===== config.mk =====
export PLATFORM = asap7
export DESIGN_NAME = spi_minion_param
export DESIGN_NICKNAME = d
export VERILOG_FILES = /design/src/rtl/spi_minion_param.sv
export SDC_FILE = /design/constraint.sdc
export NUM_CORES = 1
export LEC_CHECK = 0
export ABC_CLOCK_PERIOD_IN_PS = 270
export BUFFER_PORTS_ARGS = -buffer_cell BUFx2_ASAP7_75t_R
export CORE_ASPECT_RATIO = 1.2
export CORE_MARGIN = 0.5
export CORE_UTILIZATION = 58
export CORNER = BC
export DETAILED_ROUTE_END_ITERATION = 16
export PLACE_DENSITY = 0.89
export SYNTH_ARGS = -nofsm -noshare
export SYNTH_HDL_FRONTEND = slang
export SYNTH_SLANG_ARGS = --single-unit

===== constraint.sdc =====
# times in ps, capacitances in fF
create_clock -name clk -period 270 [get_ports clk]
set_input_delay 27 -clock clk [delete_from_list [all_inputs] [get_ports clk]]
set_output_delay 27 -clock clk [all_outputs]
set_load 2 [all_outputs]

===== src/rtl/spi_minion_param.sv =====
// SPI minion (mode 0) bridging an off-chip host to valid/ready RX and TX FIFOs in the clk domain.
// Optional parity register on recv_msg is built when SPI_MINION_PARITY_EN is defined.
module spi_minion_param #(
  parameter int DATA_W = 32,
  parameter int DEPTH  = 4
) (
  input  logic              clk,
  input  logic              reset,
  input  logic              cs,
  input  logic              sclk,
  input  logic              mosi,
  output logic              miso,
  output logic [DATA_W-1:0] recv_msg,
  output logic              recv_val,
  input  logic              recv_rdy,
  input  logic [DATA_W-1:0] send_msg,
  input  logic              send_val,
  output logic              send_rdy,
  output logic              parity,
  output logic              overflow,
  output logic              frame_err
);

  localparam int PKT_W = DATA_W + 2;
  localparam int AW    = $clog2(DEPTH);
  localparam int CW    = $clog2(PKT_W + 2);
  localparam logic [CW-1:0] CNT_FRAME = CW'(PKT_W);
  localparam logic [CW-1:0] CNT_MAX   = CW'(PKT_W + 1);
  localparam logic [CW-1:0] CNT_ONE   = CW'(1);
  localparam logic [AW:0]   PTR_ONE   = (AW+1)'(1);
  localparam logic [AW:0]   CNT_ALMOST = (AW+1)'(DEPTH - 1);

  logic [2:0]              cs_sync_r;
  logic [2:0]              sclk_sync_r;
  logic [1:0]              mosi_sync_r;
  logic [PKT_W-1:0]        shift_in_r;
  logic [PKT_W-1:0]        shift_out_r;
  logic [CW-1:0]           bit_cnt_r;
  logic                    tx_sent_r;
  logic [DATA_W-1:0]       rx_mem_r [DEPTH];
  logic [DATA_W-1:0]       tx_mem_r [DEPTH];
  logic [AW:0]             rx_wr_ptr_r, rx_rd_ptr_r;
  logic [AW:0]             tx_wr_ptr_r, tx_rd_ptr_r;
  logic                    send_rdy_r;
  logic                    overflow_r;
  logic                    frame_err_r;

  logic                    cs_fall_s, cs_rise_s, cs_low_s;
  logic                    sclk_rise_s, sclk_fall_s, mosi_s;
  logic                    commit_s, frame_bad_s, wr_s, rd_s;
  logic                    rx_empty_s, rx_full_s, tx_empty_s, tx_full_s;
  logic                    rx_pop_s, rx_push_req_s, rx_push_s, rx_drop_s;
  logic                    tx_push_s, tx_pop_s, tx_val_s;
  logic [DATA_W-1:0]       tx_data_s;
  logic [AW:0]             tx_count_s;
  logic [PKT_W-1:0]        miso_frame_s;

  // Pin synchronisers; bit 0 is the first flop, bit 2 the edge-detect flop.
  always_ff @(posedge clk or negedge reset) begin
    if (!reset) begin
      cs_sync_r   <= 3'b111;
      sclk_sync_r <= 3'b000;
      mosi_sync_r <= 2'b00;
    end else begin
      cs_sync_r   <= {cs_sync_r[1:0], cs};
      sclk_sync_r <= {sclk_sync_r[1:0], sclk};
      mosi_sync_r <= {mosi_sync_r[0], mosi};
    end
  end

  assign cs_fall_s   = ~cs_sync_r[1] &  cs_sync_r[2];
  assign cs_rise_s   =  cs_sync_r[1] & ~cs_sync_r[2];
  assign cs_low_s    = ~cs_sync_r[1];
  assign sclk_rise_s =  sclk_sync_r[1] & ~sclk_sync_r[2];
  assign sclk_fall_s = ~sclk_sync_r[1] &  sclk_sync_r[2];
  assign mosi_s      =  mosi_sync_r[1];

  assign rx_empty_s = (rx_wr_ptr_r == rx_rd_ptr_r);
  assign rx_full_s  = (rx_wr_ptr_r[AW-1:0] == rx_rd_ptr_r[AW-1:0]) &&
                      (rx_wr_ptr_r[AW] != rx_rd_ptr_r[AW]);
  assign tx_empty_s = (tx_wr_ptr_r == tx_rd_ptr_r);
  assign tx_full_s  = (tx_wr_ptr_r[AW-1:0] == tx_rd_ptr_r[AW-1:0]) &&
                      (tx_wr_ptr_r[AW] != tx_rd_ptr_r[AW]);
  assign tx_count_s = tx_wr_ptr_r - tx_rd_ptr_r;

  assign tx_val_s     = ~tx_empty_s;
  assign tx_data_s    = tx_empty_s ? {DATA_W{1'b0}} : tx_mem_r[tx_rd_ptr_r[AW-1:0]];
  assign miso_frame_s = {~rx_full_s, tx_val_s, tx_data_s};

  // Frame shifters and bit counter; cs fall snapshots the reply frame.
  always_ff @(posedge clk or negedge reset) begin
    if (!reset) begin
      shift_in_r  <= {PKT_W{1'b0}};
      shift_out_r <= {PKT_W{1'b0}};
      bit_cnt_r   <= {CW{1'b0}};
      tx_sent_r   <= 1'b0;
    end else if (cs_fall_s) begin
      shift_out_r <= miso_frame_s;
      tx_sent_r   <= tx_val_s;
      bit_cnt_r   <= {CW{1'b0}};
    end else begin
      if (cs_low_s && sclk_rise_s) begin
        shift_in_r <= {shift_in_r[PKT_W-2:0], mosi_s};
        if (bit_cnt_r != CNT_MAX) begin
          bit_cnt_r <= bit_cnt_r + CNT_ONE;
        end else begin
          bit_cnt_r <= bit_cnt_r;
        end
      end else begin
        shift_in_r <= shift_in_r;
      end
      if (cs_low_s && sclk_fall_s) begin
        shift_out_r <= {shift_out_r[PKT_W-2:0], 1'b0};
      end else begin
        shift_out_r <= shift_out_r;
      end
    end
  end

  // Gated on the edge-detect flop so the freshly loaded frame is what appears first.
  assign miso = ~cs_sync_r[2] & shift_out_r[PKT_W-1];

  assign commit_s      = cs_rise_s && (bit_cnt_r == CNT_FRAME);
  assign frame_bad_s   = cs_rise_s && (bit_cnt_r != CNT_FRAME);
  assign wr_s          = shift_in_r[PKT_W-1];
  assign rd_s          = shift_in_r[PKT_W-2];
  assign rx_pop_s      = ~rx_empty_s & recv_rdy;
  assign rx_push_req_s = commit_s & wr_s;
  assign rx_push_s     = rx_push_req_s & (~rx_full_s | rx_pop_s);
  assign rx_drop_s     = rx_push_req_s & ~rx_push_s;
  assign tx_push_s     = send_val & send_rdy_r;
  assign tx_pop_s      = commit_s & rd_s & tx_sent_r & ~tx_empty_s;

  // RX FIFO storage and pointers.
  always_ff @(posedge clk or negedge reset) begin
    if (!reset) begin
      rx_wr_ptr_r <= {(AW+1){1'b0}};
      rx_rd_ptr_r <= {(AW+1){1'b0}};
      for (int i = 0; i < DEPTH; i++) rx_mem_r[i] <= {DATA_W{1'b0}};
    end else begin
      if (rx_push_s) begin
        rx_mem_r[rx_wr_ptr_r[AW-1:0]] <= shift_in_r[DATA_W-1:0];
        rx_wr_ptr_r <= rx_wr_ptr_r + PTR_ONE;
      end
      if (rx_pop_s) begin
        rx_rd_ptr_r <= rx_rd_ptr_r + PTR_ONE;
      end
    end
  end

  // TX FIFO storage and pointers; fabric push and commit pop may coincide.
  always_ff @(posedge clk or negedge reset) begin
    if (!reset) begin
      tx_wr_ptr_r <= {(AW+1){1'b0}};
      tx_rd_ptr_r <= {(AW+1){1'b0}};
      for (int i = 0; i < DEPTH; i++) tx_mem_r[i] <= {DATA_W{1'b0}};
    end else begin
      if (tx_push_s) begin
        tx_mem_r[tx_wr_ptr_r[AW-1:0]] <= send_msg;
        tx_wr_ptr_r <= tx_wr_ptr_r + PTR_ONE;
      end
      if (tx_pop_s) begin
        tx_rd_ptr_r <= tx_rd_ptr_r + PTR_ONE;
      end
    end
  end

  // send_rdy drops in the same edge that fills the FIFO and rises one edge after space frees.
  always_ff @(posedge clk or negedge reset) begin
    if (!reset) begin
      send_rdy_r <= 1'b0;
    end else begin
      send_rdy_r <= ~(tx_full_s | (tx_push_s & (tx_count_s == CNT_ALMOST)));
    end
  end

  // Sticky error flags, cleared only by reset.
  always_ff @(posedge clk or negedge reset) begin
    if (!reset) begin
      overflow_r  <= 1'b0;
      frame_err_r <= 1'b0;
    end else begin
      overflow_r  <= overflow_r  | rx_drop_s;
      frame_err_r <= frame_err_r | frame_bad_s;
    end
  end

  assign recv_val  = ~rx_empty_s;
  assign recv_msg  = rx_empty_s ? {DATA_W{1'b0}} : rx_mem_r[rx_rd_ptr_r[AW-1:0]];
  assign send_rdy  = send_rdy_r;
  assign overflow  = overflow_r;
  assign frame_err = frame_err_r;

`ifdef SPI_MINION_PARITY_EN
  logic parity_r;

  // Parity of the RX head, one clk behind recv_msg.
  always_ff @(posedge clk or negedge reset) begin
    if (!reset) begin
      parity_r <= 1'b0;
    end else begin
      parity_r <= (^recv_msg) & recv_val;
    end
  end

  assign parity = parity_r;
`else
  assign parity = 1'b0;
`endif

endmodule


==> impl_metrics.env, run 1 <==
export IMPL_status="complete, but fails checks"
export IMPL_violations="negative setup slack"
export IMPL_async_reset_ff_share_pct=100
export IMPL_synth_most_common_cell="DFFASRHQNx1"
export IMPL_rr_worst_depth=8
export IMPL_dr_pass1_iters=4
export IMPL_placed_cell_area_um2=284
export IMPL_ys_ff_latch=354
export IMPL_clk_latency_ps=69
export IMPL_wl_m3_mm=2.93
export IMPL_ys_top_cells_by_area="DFFASRHQNx1 (50%), OA211x2 (7.2%), AOI21x1 (7.1%)"
export IMPL_finalClockSkew_ps=6.81
export IMPL_synth_area_leader_cell="DFFASRHQNx1"
export IMPL_yosysWarnings=1
export IMPL_num_nets_final=2336
export IMPL_dieWidth_um=20.5
export IMPL_hold_path_depth=4
export IMPL_hp_start="send_msg[5]"
export IMPL_die_h_um=24.5
export IMPL_num_rows=86
export IMPL_grt_ovfl_total=0
export IMPL_cts_inserted_buffers=18
export IMPL_maxSlewHeadroom_pct=31.5
export IMPL_clock_fmax_mhz=3670
export IMPL_cellPowerDensity_mw_per_mm2=25000
export IMPL_p_seq_share_pct=40.6
export IMPL_p_leak_nw=163
export IMPL_synth_ff_type="DFFASRHQNx1"
export IMPL_place_congestion=0.549
export IMPL_dp_hpwl_mm=3.03
export IMPL_crit_path_start_kind="register"
export IMPL_power_internal_w=0.00501
export IMPL_power_switching_w=0.00265
export IMPL_wl_per_cell_um=2.09
export IMPL_drtIter0Drc=411
export IMPL_htreeDepth=1
export IMPL_netlist_area_leader_share_pct=50.5
export IMPL_critPathTopFamily="buffers and inverters"
export IMPL_synth_xor_xnor_area_share_pct=1.35
export IMPL_drive_gt1_share_pct=32.7
export IMPL_endpoint_kind="primary output"
export IMPL_wl_m4_um=605
export IMPL_synth_comb_area_leader="compound AO/OA/AOI/OAI gates"
export IMPL_cp_slowest_stage_delay_ps=46
export IMPL_grt_pass1_wl_mm=8.22
export IMPL_setup_viol=6
export IMPL_dp_cells=2287
export IMPL_postRouteAntennaNets=0
export IMPL_power_frac_comb_pct=41.1
export IMPL_synth_adder_area_share_pct=0
export IMPL_postSynthCellCount=1803
export IMPL_critPathSlowestCell="DFFASRHQNx1"
export IMPL_io_buffers=75
export IMPL_cp_arrival_ps=245
export IMPL_hold_end="tx_mem_r[101]"
export IMPL_crit_required_ps=243
export IMPL_synth_simple_area_share_pct=16.0
export IMPL_cts_sinks=354
export IMPL_worst_slack_ps=-2.30
export IMPL_hold_viol_final=0
export IMPL_worstHoldPathType="in -> reg"
export IMPL_min_period_over_period_pct=101
export IMPL_tightest_slew_ps=219
export IMPL_crit_fanout=9
export IMPL_viasPerCell=7.20
export IMPL_cts_buffer_depth=3
export IMPL_synth_compound_area_share_pct=23.6
export IMPL_rsz0062_at_grt="yes"
export IMPL_clkTransAtPathRegs_ps=16
export IMPL_clkPwrFrac_pct=18.3
export IMPL_cts_root_buf="BUFx8"
export IMPL_grt_max_degree=132
export IMPL_place_ws_ps=37.3
export IMPL_worst_setup_path_type="reg -> out"
export IMPL_area_growth_pct=14.9
export IMPL_p_sw_share_pct=34.6
export IMPL_core_um2=453
export IMPL_synth_cell_types=32
export IMPL_antenna_cells=0
export IMPL_fin_crit_ps=272
export IMPL_crit_chain="BUFx3 > XOR2x1 > OR3x2 > BUFx10 > OA21x2 > BUFx2"
export IMPL_wl_m2_mm=1.59
export IMPL_gr_usage_all_layers_pct=12.3
export IMPL_initial_core_util_pct=58.7
export IMPL_num_vias=17857
export IMPL_r2r_slack_ps=11
export IMPL_r2r_start="rx_rd_ptr_r[0]"
export IMPL_cts_tree="built"
export IMPL_max_vdd_ir_drop_mv=9.07
export IMPL_r2r_end="rx_mem_r[71]"
export IMPL_ios=77
export IMPL_maxCapViolCount=0
export IMPL_syn_area_um2=266
export IMPL_dieArea_um2=502
export IMPL_route_detailed_drc=0
export IMPL_grt_pass1_vias=16475
export IMPL_ys_seq_area_share_pct=50.5
export IMPL_slew_viol_final=0
export IMPL_wirelength_mm=5.18
export IMPL_finalPower_w=0.00765
export IMPL_worst_path_buf_inv=3
export IMPL_synth_area_per_cell_um2=0.147
export IMPL_fin_area_um2=306
export IMPL_synth_cells_most_frequent="DFFASRHQNx1 (354), INVx1 (186), NAND2x1 (171)"
export IMPL_fin_cells=2481
-- metrics by stage --
step           utilization [%]  setup TNS, ps  hold slack (ps)
2_1_floorplan                -              0             1.21
4_1_cts                   66.9              0           0.0647
3_3_place_gp              62.7              0             30.1
5_1_grt                   67.5           -146            0.232
6_report                  67.5          -8.68             2.01
3_5_place_dp              62.7              0             30.1
-- area by class of cell --
type | count | area [µm²]
Clock buffer | 27 | 6.87
Timing Repair Buffer | 286 | 25.5
Multi-Input combinational cell | 1095 | 110
Fill cell | 1901 | 147
Tie cell | 355 | 15.5
Clock inverter | 5 | 0.671
Sequential cell | 354 | 134
Inverter | 187 | 8.19
Tap cell | 172 | 5.02
-- power by group through the flow --
stage                     Combinational (W)  Sequential, W  Clock (W)
after detailed placement            0.00274        0.00315          0
after global routing                0.00326        0.00314    0.00145
final                               0.00314        0.00311    0.00140
after CTS                           0.00294        0.00310    0.00140
after floorplan                     0.00253        0.00295          0
after global placement              0.00270        0.00313          0
-- cell usage in the layout, fill, tap and decap left out, types with 3 or more instances in the layout --
cell type and n:
DFFASRHQNx1 354, TIEHIx1 354, BUFx2 206, INVx1 186
AO21x1 165, NAND2x1 164, OA211x2 164, AOI21x1 162
AND2x2 137, NOR2x1 130, OA21x2 99, BUFx3 50
BUFx6f 21, BUFx16f 18, XNOR2x2 13, AND3x1 9
OR3x1 9, NAND2x2 7, BUFx8 7, OR4x1 5
OR5x1 5, XOR2x2 5, NOR2x2 4, AND4x2 3
AND4x1 3, BUFx24 3
-- sequential cells by signal, indices dropped and copies added, names as in the netlist, 6 cells and up --
| name | flops |
|---|---|
| shift_in_r | 34 |
| tx_mem_r | 128 |
| shift_out_r | 34 |
| rx_mem_r | 128 |
| bit_cnt_r | 6 |
-- routing by layer --
metal	share of wire, %	vias up	global-route usage [%]
M7	0	-	0
M6	0	0	0
M5	1.0	0	1.32
M4	12	54	1.60
M3	57	1340	28.8
M2	31	9954	27.5
M1	-	6509	-
-- timing repair --
item | in CTS | in global routing
hold buffers | 142 | 1
gates resized for setup | 6 | 34
pin swaps | 15 | 2
cloned | 1 | 6
endpoints found under the setup margin | 33 | 32
setup buffers | 5 | 7
hold endpoints to repair | 227 | 1
-- worst register-to-register path: stages (launching register included) --
cell and delay, ps:
DFFASRHQNx1 46, BUFx6f 18, BUFx3 14, XNOR2x1 15, AND4x1 33, OR4x1 33
NOR2x2 14, BUFx3 33, AOI21x1 38
-- worst max-delay path by stage --
| stage | from | end | slack (ps) | depth (start not counted) |
|---|---|---|---|---|
| 6_report | rx_rd_ptr_r[0] | recv_msg[3] | -2 | 6 |
| 5_1_grt | rx_rd_ptr_r[0] | recv_msg[3] | -9 | 6 |
| 4_1_cts | rx_rd_ptr_r[1] | recv_msg[3] | 0.6 | 6 |
| 3_5_place_dp | rx_wr_ptr_r[2] | rx_mem_r[70] | 37 | 6 |
| 3_3_place_gp | rx_wr_ptr_r[1] | rx_rd_ptr_r[2] | 38 | 7 |
| 2_1_floorplan | bit_cnt_r[3] | rx_mem_r[22] | 69 | 7 |
-- logic make-up after synthesis --
kind of cell	count (synthesis)
compound gates	592
buf+inv	352
flops	354
xor+xnor	22
other cells	2
simple gates	481
Note: power is estimated with default switching activity, not from simulation.
==> run 2: changes to the inputs <==
Settings changed: CORE_UTILIZATION 58 to 35, PLACE_DENSITY 0.89 to 0.63, SETUP_SLACK_MARGIN set to 10.0.
==> run 2 against run 1 <==
Compared with the run above: the run still ends with negative setup slack unresolved; sequential share of layout area shrank 0.66 points; non-clock buffer count is 11 higher; final cell count up 4.8%; sequential power about the same; first-iteration DRC count shrank 17%; die area is 62% higher; via count decreased by 2.6%; core utilization decreased by 26 points; global-route usage shrank 4.4 points; clock skew fell by 0.11 ps.
==> impl_metrics.env, run 2 (same netlist as run 1, synthesis figures left out) <==
export IMPL_gr_usage_all_layers_pct=7.84
export IMPL_ios=77
export IMPL_die_h_um=31.2
export IMPL_cellPowerDensity_mw_per_mm2=25000
export IMPL_num_vias=17395
export IMPL_cts_sinks=354
export IMPL_setup_viol=32
export IMPL_viasPerCell=6.69
export IMPL_crit_path_start_kind="register"
export IMPL_tns_ps=-87.6
export IMPL_rsz0062_at_grt="yes"
export IMPL_biggestRegsByFlops="rx_mem_r: 128 flops, tx_mem_r: 128 flops"
export IMPL_postRouteAntennaNets=0
export IMPL_dieWidth_um=26.2
export IMPL_core_um2=753
export IMPL_cts_inserted_buffers=20
export IMPL_fillerInstances=3527
export IMPL_status="complete, but fails checks"
export IMPL_clkTransAtPathRegs_ps=14
export IMPL_cts_buffer_depth=3
export IMPL_grt_pass1_wl_mm=8.40
export IMPL_worst_hold_slack_ps=6.65
export IMPL_seqCellArea_um2=134
export IMPL_wl_per_cell_um=2.06
export IMPL_finalClockSkew_ps=6.69
export IMPL_io_buffers=75
export IMPL_worst_setup_path_type="reg -> out"
export IMPL_multi_input_area_um2=109
export IMPL_slew_viol_final=0
export IMPL_worst_slack_ps=-5.27
export IMPL_maxSlewHeadroom_pct=7.06
export IMPL_placed_cell_area_um2=287
export IMPL_grt_pass1_vias=16228
export IMPL_place_ws_ps=23.5
export IMPL_route_detailed_drc=0
export IMPL_crit_fanout=9
export IMPL_dr_pass1_iters=3
export IMPL_cp_arrival_ps=248
export IMPL_wirelength_mm=5.36
export IMPL_antenna_cells=0
export IMPL_cts_tree="built"
export IMPL_area_growth_pct=16.7
export IMPL_dp_hpwl_mm=3.12
export IMPL_maxCapViolCount=0
export IMPL_cts_root_buf="BUFx8"
export IMPL_dieArea_um2=816
export IMPL_tightest_slew_ps=297
export IMPL_htreeDepth=1
export IMPL_min_period_over_period_pct=102
export IMPL_r2r_slack_ps=14
export IMPL_violations="negative setup slack"
export IMPL_num_nets_final=2349
export IMPL_drtIter0Drc=342
export IMPL_hold_viol_final=0
export IMPL_crit_required_ps=243
export IMPL_fin_crit_ps=275
export IMPL_initial_core_util_pct=35.3
export IMPL_max_vdd_ir_drop_mv=6.47
export IMPL_endpoint_kind="primary output"
export IMPL_grt_ovfl_total=0
export IMPL_num_rows=111
export IMPL_drive_gt1_share_pct=32.9
export IMPL_p_leak_nw=165
export IMPL_worstHoldPathType="in -> reg"
export IMPL_clk_latency_ps=68
export IMPL_grt_max_degree=132
export IMPL_clock_fmax_mhz=3630
export IMPL_fin_area_um2=310
export IMPL_place_congestion=0.535
export IMPL_layout_common_cells="DFFASRHQNx1 (354), TIEHIx1 (354), BUFx2 (192)"
==> run 2: per-layer routing <==
layer / global-route usage, % / vias up / wire length [µm]
M7: 0 / - / 0
M6: 0 / 0 / 0
M5: 0.901 / 0 / 59
M4: 1.10 / 51 / 432
M3: 17.5 / 803 / 2860
M2: 18.4 / 10005 / 2010
M1: - / 6536 / -
==> run 2: worst max-delay path: stages (launching register included) <==
cell and delay (ps):
DFFASRHQNx1 59, XOR2x1 26, OR3x2 38, BUFx6f 21, OA21x2 16, BUFx3 14
==> run 2: area by class of cell <==
type	instances	area share (%)
sequential	354	43.3
inverter	187	2.65
tap	278	2.61
clock inverter	5	0.235
tie	355	5.01
clock buffer	30	2.55
timing repair buffer	297	8.48
multi-input combinational	1095	35.2
==> run 2: path summary, 6_finish.rpt <==
path                                   to  cells past startpoint           start
max in group asynchronous    rx_mem_r[67]                      4           reset
hold / removal               cs_sync_r[0]                      5              cs
min in group asynchronous  shift_in_r[29]                      3           reset
hold reg to reg              cs_sync_r[1]                      1    cs_sync_r[0]
setup / recovery             recv_msg[28]                      5  rx_wr_ptr_r[0]
setup reg to reg           rx_wr_ptr_r[2]                      8  rx_rd_ptr_r[1]
==> run 2: stage by stage <==
| stage | util, % | cells | total power [W] |
|---|---|---|---|
| floorplan | - | 2156 | 0.00548 |
| global placement | 38.1 | 2393 | 0.00585 |
| detailed placement | 38.1 | 2393 | 0.00588 |
| CTS | 40.9 | 2586 | 0.00769 |
| global route | 41.2 | 2601 | 0.00801 |
| finish | 41.2 | 2601 | 0.00774 |
==> run 2: power by group <==
group / total (W) / internal (W) / leakage [nW] / switching (W)
registers: 0.00309 / 0.00256 / 43.0 / 0.000534
clock network: 0.00155 / 0.000832 / 8.19 / 0.000713
logic: 0.00311 / 0.00173 / 114 / 0.00137
==> run 2: timing repair <==
item,4_1_cts,5_1_grt
cloned,2,4
pin swaps,2,3
hold buffers,147,1
gates resized for setup,54,19
endpoints found under the setup margin,33,35
hold endpoints to repair,229,1
setup buffers,9,10
==> run 3: changes to the inputs <==
Settings changed: CORE_UTILIZATION 35 to 62, PLACE_DENSITY 0.63 to 0.93.
==> run 3 against run 2 <==
Compared with the run above: the run ends with max-slew violations, negative setup slack unresolved; combinational power decreased by 2%; sequential share of layout area increased by 0.93 points; first-iteration DRC count increased by 31%; sequential power about the same; worst setup slack got worse by 47 ps; total power decreased by 2.9%; clock power decreased by 13%; design area decreased by 2.1%; hold slack got worse by 2.3 ps.
==> impl_metrics.env, run 3 (same netlist as run 1, synthesis figures left out) <==
export IMPL_dp_hpwl_mm=3.06
export IMPL_cts_tree="built"
export IMPL_crit_required_ps=320
export IMPL_crit_fanout=131
export IMPL_cts_root_buf="BUFx8"
export IMPL_antenna_cells=0
export IMPL_crit_path_start_kind="register"
export IMPL_drtIter0Drc=448
export IMPL_num_vias=18086
export IMPL_wirelength_mm=5.32
export IMPL_grt_pass1_wl_mm=8.57
export IMPL_drive_gt1_share_pct=32.6
export IMPL_postRouteAntennaNets=0
export IMPL_wl_per_cell_um=2.15
export IMPL_area_growth_pct=14.2
export IMPL_hold_viol_final=0
export IMPL_grt_max_degree=132
export IMPL_max_vdd_ir_drop_mv=9.25
export IMPL_cts_inserted_buffers=18
export IMPL_post_route_util_pct=71.9
export IMPL_cts_sinks=354
export IMPL_slew_viol_final=44
export IMPL_clock_fmax_mhz=3100
export IMPL_htreeDepth=1
export IMPL_dieWidth_um=19.9
export IMPL_violations="max-slew violations, negative setup slack"
export IMPL_maxSlewHeadroom_pct=-14.2
export IMPL_cp_arrival_ps=372
export IMPL_status="complete, but fails checks"
export IMPL_finalPower_w=0.00752
export IMPL_cellPowerDensity_mw_per_mm2=24800
export IMPL_initial_core_util_pct=63.0
export IMPL_io_buffers=75
export IMPL_clk_latency_ps=69
export IMPL_dieArea_um2=471
export IMPL_worstHoldPathType="in -> async"
export IMPL_clkTransAtPathRegs_ps=17
export IMPL_core_um2=422
export IMPL_num_nets_final=2341
export IMPL_place_congestion=0.543
export IMPL_place_ws_ps=28.2
export IMPL_grt_pass1_vias=16918
export IMPL_setup_viol=52
export IMPL_ios=77
export IMPL_wl_m4_um=644
export IMPL_worst_setup_path_type="reg -> reg"
export IMPL_dr_pass1_iters=6
export IMPL_wl_m3_mm=3.09
export IMPL_endpoint_kind="register"
export IMPL_num_rows=83
export IMPL_worst_slack_ps=-52.2
export IMPL_fin_crit_ps=322
export IMPL_finalClockSkew_ps=7.63
export IMPL_rsz0062_at_grt="yes"
export IMPL_route_detailed_drc=0
export IMPL_grt_ovfl_total=0
export IMPL_biggestRegsByFlops="rx_mem_r: 128 flops, tx_mem_r: 128 flops"
export IMPL_gr_usage_all_layers_pct=13.9
export IMPL_p_leak_nw=161
export IMPL_cts_buffer_depth=3
export IMPL_die_h_um=23.7
export IMPL_min_period_over_period_pct=119
export IMPL_wl_m2_mm=1.51
export IMPL_viasPerCell=7.30
export IMPL_maxCapViolCount=0
export IMPL_layout_common_cells="DFFASRHQNx1 (354), TIEHIx1 (354), BUFx2 (210)"
export IMPL_tightest_slew_ps=365
==> run 3: changes by cell type in the layout (fill, tap and decap cells not counted), moves of 2 or more <==
cell and change:
BUFx12 -4, BUFx16f -3, BUFx2 +18, BUFx3 -15
BUFx6f -8, INVx2 +2
==> run 3: path summary, 6_finish.rpt <==
check / start / end / slack [ps] / cells after the start
min reg2reg: mosi_sync_r[1] / shift_in_r[0] / 29 / 1
min: reset / cs_sync_r[2] / 4 / 4
max in group asynchronous: reset / mosi_sync_r[1] / 151 / 5
max reg2reg: tx_rd_ptr_r[1] / shift_out_r[4] / -52 / 5
max: tx_rd_ptr_r[1] / shift_out_r[4] / -52 / 5
min in group clk: send_msg[4] / tx_mem_r[36] / 4 / 4
==> run 3: what timing repair did <==
item                       in CTS  in global routing
gates cloned                    5                  0
setup buffers                  11                  0
hold endpoints to repair      203                  0
pin swaps                       1                  1
gates resized for setup        25                  3
hold buffers                  147                  0
setup endpoints to repair      33                 77
==> run 3: through the flow <==
stage / cells / TNS, ps / instance area (µm²) / hold slack [ps]
finish: 2478 / -773 / 304 / 4.34
global route: 2478 / -240 / 304 / 0.910
CTS: 2478 / -2.80 / 304 / 0.486
detailed placement: 2285 / 0 / 284 / 29.7
global placement: 2285 / 0 / 284 / 29.9
floorplan: 2156 / 0 / 281 / 1.21
==> run 3: power by group <==
part	switching [W]	internal, W
logic	0.00140	0.00166
clock network	0.000685	0.000668
registers	0.000557	0.00255
==> run 3: critical path: stages (launching register included) <==
cell and delay, ps:
DFFASRHQNx1 53, BUFx24 29, NAND2x1 50, OA211x2 26, OA211x2 21, AO21x1 12
==> run 3: area by class of cell <==
type / count / area (µm²)
Fill cell: 1637 / 119
Multi-Input combinational cell: 1095 / 109
Sequential cell: 354 / 134
Inverter: 187 / 8.22
Timing Repair Buffer: 291 / 24.6
Clock buffer: 24 / 6.33
Clock inverter: 6 / 0.802
Tap cell: 166 / 4.84
Tie cell: 355 / 15.5
==> run 3: layer usage <==
layer	share of wire (%)	vias up	global-route usage [%]
M7	0	-	0
M6	0	0	0
M5	1.3	0	1.66
M4	12	68	1.94
M3	58	1439	33.0
M2	28	10064	30.4
M1	-	6515	-
